===== config.mk =====
export PLATFORM = ihp-sg13g2
export DESIGN_NAME = task_dispatch
export DESIGN_NICKNAME = d
export VERILOG_FILES = /design/src/rtl/task_dispatch.sv
export SDC_FILE = /design/constraint.sdc
export NUM_CORES = 1
export LEC_CHECK = 0
export BUFFER_PORTS_ARGS = -buffer_cell sg13g2_buf_2
export CORE_MARGIN = 25
export CORE_UTILIZATION = 45
export CTS_CLUSTER_DIAMETER = 30
export DETAILED_ROUTE_END_ITERATION = 10
export PLACE_DENSITY_LB_ADDON = 0.1
export SYNTH_ARGS = -nofsm -noshare
export SYNTH_HDL_FRONTEND = slang
export SYNTH_SLANG_ARGS = --single-unit

===== constraint.sdc =====
create_clock -name clk -period 1.2 [get_ports clk]
set_input_delay 0.36 -clock clk [delete_from_list [all_inputs] [get_ports clk]]
set_output_delay 0.36 -clock clk [all_outputs]
set_load 0.005 [all_outputs]

===== src/rtl/task_dispatch.sv =====
// task_dispatch: queues up to DEPTH requests per channel and hands them one at a
// time to a single consumer (level req / pulse ack), serving channels round-robin.
// Latency: dispatch one edge after a count becomes non-zero; optional watchdog abort.
module task_dispatch #(
  parameter int NCH     = 4,
  parameter int DEPTH   = 2,
  parameter int TIMEOUT = 0,
  parameter int TW      = 16,
  localparam int CW     = (NCH > 1) ? $clog2(NCH) : 1
) (
  input  logic           clk,
  input  logic           rst_n,
  input  logic [NCH-1:0] req_i,
  output logic [NCH-1:0] busy_o,
  output logic [NCH-1:0] ack_o,
  output logic [NCH-1:0] drop_o,
  output logic           task_req_o,
  output logic [CW-1:0]  task_ch_o,
  input  logic           task_ack_i,
  output logic           timeout_o,
  output logic [NCH-1:0] pending_o
);

  localparam int KW = $clog2(DEPTH + 1);
  localparam logic [KW-1:0] FULL = KW'(DEPTH);

  typedef enum logic {IDLE, WAIT} state_t;

  state_t          state;
  logic [KW-1:0]   cnt [NCH];
  logic [CW-1:0]   last;
  logic [TW-1:0]   wd;
  logic            wd_expire;
  logic            finish;
  logic [NCH-1:0]  accept;
  logic [NCH-1:0]  retire;
  logic            pick_vld;
  logic [CW-1:0]   pick_ch;

  // Watchdog comparison only exists when a timeout length is configured.
  generate
    if (TIMEOUT > 0) begin : g_wd
      assign wd_expire = (wd == TW'(TIMEOUT - 1));
    end else begin : g_no_wd
      assign wd_expire = 1'b0;
    end
  endgenerate

  // A task ends on ack, or on watchdog expiry when no ack arrives that cycle.
  assign finish = (state == WAIT) && (task_ack_i || wd_expire);

  // Channel status flags and per-channel accept/retire decisions from the pre-edge counts.
  always_comb begin
    for (int c = 0; c < NCH; c++) begin
      busy_o[c]    = (cnt[c] == FULL);
      pending_o[c] = (cnt[c] != '0);
      accept[c]    = req_i[c] && (cnt[c] != FULL);
      retire[c]    = finish && (task_ch_o == CW'(c));
    end
  end

  // Round-robin search: first channel with work, starting just after the last served one.
  always_comb begin
    int idx;
    logic [CW-1:0] sel;
    pick_vld = 1'b0;
    pick_ch  = '0;
    for (int k = 1; k <= NCH; k++) begin
      idx = (int'(last) + k) % NCH;
      sel = CW'(idx);
      if (!pick_vld && (cnt[sel] != '0)) begin
        pick_vld = 1'b1;
        pick_ch  = sel;
      end
    end
  end

  // Outstanding-task counters; a simultaneous accept and retire leave the count unchanged.
  always_ff @(posedge clk or negedge rst_n) begin
    if (!rst_n) begin
      for (int c = 0; c < NCH; c++) cnt[c] <= '0;
    end else begin
      for (int c = 0; c < NCH; c++) begin
        if (accept[c] && !retire[c]) begin
          cnt[c] <= cnt[c] + KW'(1);
        end else if (!accept[c] && retire[c]) begin
          cnt[c] <= cnt[c] - KW'(1);
        end
      end
    end
  end

  // Drop pulse for any request that arrived while its channel was already full.
  always_ff @(posedge clk or negedge rst_n) begin
    if (!rst_n) begin
      drop_o <= '0;
    end else begin
      drop_o <= req_i & busy_o;
    end
  end

  // Dispatch FSM: present one task, wait for ack or watchdog, then return to IDLE for a cycle.
  always_ff @(posedge clk or negedge rst_n) begin
    if (!rst_n) begin
      state      <= IDLE;
      task_req_o <= 1'b0;
      task_ch_o  <= '0;
      ack_o      <= '0;
      timeout_o  <= 1'b0;
      last       <= CW'(NCH - 1);
      wd         <= '0;
    end else begin
      ack_o     <= '0;
      timeout_o <= 1'b0;
      case (state)
        IDLE: begin
          if (pick_vld) begin
            task_ch_o  <= pick_ch;
            task_req_o <= 1'b1;
            wd         <= '0;
            state      <= WAIT;
          end
        end
        WAIT: begin
          if (task_ack_i) begin
            task_req_o        <= 1'b0;
            ack_o[task_ch_o]  <= 1'b1;
            last              <= task_ch_o;
            state             <= IDLE;
          end else if (wd_expire) begin
            task_req_o <= 1'b0;
            timeout_o  <= 1'b1;
            last       <= task_ch_o;
            state      <= IDLE;
          end else begin
            wd <= wd + TW'(1);
          end
        end
        default: state <= IDLE;
      endcase
    end
  end

endmodule


==> metrics.md <==
| Metric | Value |
|---|---|
| Final Hold Viols | `0` |
| Nature of the critical path endpoint | `output pin` |
| Sw frac | `0.2674` |
| Share of layout cells above drive strength 1 | `0.2671` |
| I/O Pins | `27` |
| Routed vias | `814` |
| Maxcap violations | `0` |
| Setup crit start kind | `register` |
| Comb pwr share | `0.306` |
| Fill cells | `238` |
| Post_cts resized | `0` |
| Cells after synthesis | `108` |
| Fin crit share | `0.8891` |
| All-Layer GR Usage | `0.03677` |
| Drt pass-1 iters | `4` |
| Pint | `1869 µW` |
| Final min period | `1.067 ns` |
| # nets final | `153` |
| I/O Buffers | `25` |
| VDD IR max | `0.006885 V` |
| Post-synthesis cell type count | `25` |
| Post-Route WL | `3364 µm` |
| #FFs+latches synth | `22` |
| DPL Wire Length | `2677 µm` |
| Die W | `115.5 µm` |
| Sequential cell area fraction in the yosys report | `0.5583` |
| CP Max Fanout | `7` |
| Hold Path Class | `input pin to register` |
| Htree depth | `2` |
| Final worst slack | `0.1331 ns` |
| Post-CTS setup buffers | `0` |
| Vias in the first global route | `858` |
| Reg power frac | `0.601` |
| Drt via density | `5.575` |
| Die height | `115.5 µm` |
| RePlAce Congestion | `0.4713` |
| Antenna cells | `0` |
| Remaining DRCs | `0` |
| # rows | `16` |
| Worst-margin pin slew | `0.3372 ns` |
| Syn-to-layout area delta | `17.48%` |
| Reg clk slew, reported paths | `0.06 ns` |
| Synth warn | `1` |
| Final Max Slew Viols | `0` |
| Initial Utilization | `0.4926` |
| First-pass GRT wire length | `5378 µm` |
| Cell Area, Synth | `1931 µm²` |
| Max Freq | `937.3 MHz` |
| Crit path kind | `register to output pin` |
| Insertion delay to the later sink of the worst-skew pair | `0.20 ns` |
| Crit path DAT | `0.71 ns` |
| Max Root-Sink Buffers | `2` |
| Final Setup Violations | `0` |
| Syn nets | `115` |
| Setup_tns | `0 ns` |
| Psw | `682.2 µW` |
| Clock power share | `0.093` |
| Grt ovf | `0` |
| Worst endpoint required time | `0.84 ns` |
| Syn avg cell area | `17.88 µm²` |
| CTS tree | `built` |
| Max-fanout violation count | `0` |
| Core area | `3919 µm²` |
| Average routed wire per standard cell | `23.04 µm` |
| Leakage | `0.1097 µW` |
| Die area | `13340 µm²` |
| Tap Count | `0` |
| Starting DRT DRC Count | `65` |
| Hold buffers post-CTS | `0` |
| Setup repair after global routing missed its margin | `no` |
| Setup WS pre-CTS | `0.04638 ns` |
| Final ANT Viol Nets | `0` |
| Worst relative slew slack | `0.8655` |
| Skew final | `0.009295 ns` |
| Pwr Density | `1125 nW/µm²` |
| CTS sink cnt | `22` |
| Root buffer cell | `buf_2` |
| Num CTS Buffers | `5` |
| Pin count of the biggest net entering global routing | `9` |
| Status | `finished clean` |
| Antenna violations before repair | `0` |
placed cells by master (no fill, tap or decap):
| master | instances |
|---|---|
| buf_2 | 32 |
| dfrbpq_1 | 22 |
| nor2_1 | 6 |
| nand3b_1 | 1 |
| buf_1 | 5 |
| or2_2 | 1 |
| nor2_2 | 5 |
| nor3_1 | 3 |
| nand3_1 | 1 |
| o21ai_1 | 11 |
| a221oi_1 | 2 |
| tielo | 1 |
| xnor2_1 | 6 |
| mux2_1 | 6 |
| or2_1 | 1 |
| nand4_1 | 1 |
| xor2_1 | 1 |
| and2_1 | 6 |
| nor4_1 | 2 |
| nand2b_1 | 2 |
| nand2_1 | 6 |
| or4_1 | 1 |
| inv_1 | 10 |
| a21oi_1 | 6 |
| a21oi_2 | 1 |
| nor2b_1 | 7 |
final timing paths:
kind,startpoint,end,slack [ns],cells past startpoint
setup / recovery,cnt[1],busy_o[3],0.13,2
hold / removal,req_i[0],drop_o[0],0.34,2
setup reg to reg,cnt[7],task_ch_o[1],0.20,4
hold reg to reg,task_req_o,task_req_o,0.34,2
max in group asynchronous,rst_n,cnt[2],0.62,2
min in group asynchronous,rst_n,drop_o[3],0.36,1
sequential cells by signal, summed over array words and instances, names as in the netlist:
| register | count |
|---|---|
| task_req_o | 1 |
| task_ch_o | 2 |
| ack_o | 4 |
| last | 2 |
| drop_o | 4 |
| cnt | 8 |
| state | 1 |
logic make-up after synthesis:
kind of cell              Yosys count  share of synthesized area
AOI/OAI and AO/OA                  20                     0.1024
xor gates and xnor gates            7                    0.05263
buffers and inverters               9                    0.02632
DFF                                22                     0.5583
muxes                               6                    0.05639
other                               1                   0.003759
and+or+nand+nor                    43                     0.2002
critical path, stage by stage (launching register included):
cell and delay, ns:
dfrbpq_1 0.27, nor2b_1 0.15, buf_2 0.10
per-stage QoR:
step / hold WS, ns / instance area, µm² / instances / util / power (µW)
floorplan: 0.3136 / 1931 / 108 / - / 1993
global placement: 0.3219 / 2205 / 139 / 0.5625 / 2326
detailed placement: 0.3258 / 2205 / 139 / 0.5625 / 2344
CTS: 0.3205 / 2261 / 146 / 0.5769 / 2581
global route: 0.3031 / 2268 / 146 / 0.5787 / 2736
finish: 0.3356 / 2268 / 146 / 0.5787 / 2552
power groups by stage:
stage	Clock, µW	Sequential [µW]	Combinational (µW)
3_5_place_dp	0	1550	795
5_1_grt	289	1560	888
6_report	238	1530	780
2_1_floorplan	0	1510	485
4_1_cts	251	1530	799
3_3_place_gp	0	1550	781
cells in the mapped netlist:
master | instances | area, µm²
dfrbpq_1 | 22 | 1078
o21ai_1 | 11 | 99.79
inv_1 | 8 | 43.55
nor2_1 | 8 | 58.06
nor2b_1 | 7 | 63.50
a21oi_1 | 6 | 54.43
and2_1 | 6 | 54.43
mux2_1 | 6 | 108.9
nand2_1 | 6 | 43.55
xnor2_1 | 6 | 87.09
nor2_2 | 3 | 32.66
nor3_1 | 3 | 27.22
a221oi_1 | 2 | 29.03
nand2b_1 | 2 | 18.14
nor4_1 | 2 | 21.77
a21oi_2 | 1 | 14.52
buf_1 | 1 | 7.258
nand3_1 | 1 | 9.072
nand3b_1 | 1 | 12.70
nand4_1 | 1 | 10.89
or2_1 | 1 | 9.072
or2_2 | 1 | 10.89
or4_1 | 1 | 14.52
tielo | 1 | 7.258
xor2_1 | 1 | 14.52
routing by layer:
metal   track usage  wire length [µm]
Metal3      0.05996              1508
Metal4            0                54
Metal2      0.09045              1802
Metal5            0                 0
final cells by class:
cell class,instances,area [µm²],area share
clock buffers,5,45.36,0.02000
clock inverters,2,10.89,0.004800
inverters,8,43.55,0.01920
multi-input cells,76,802.0,0.3536
flip-flops and latches,22,1078,0.4752
tie cells,1,7.258,0.003200
repair buffers,32,281.2,0.1240
Power figures use the tool's default switching activity.
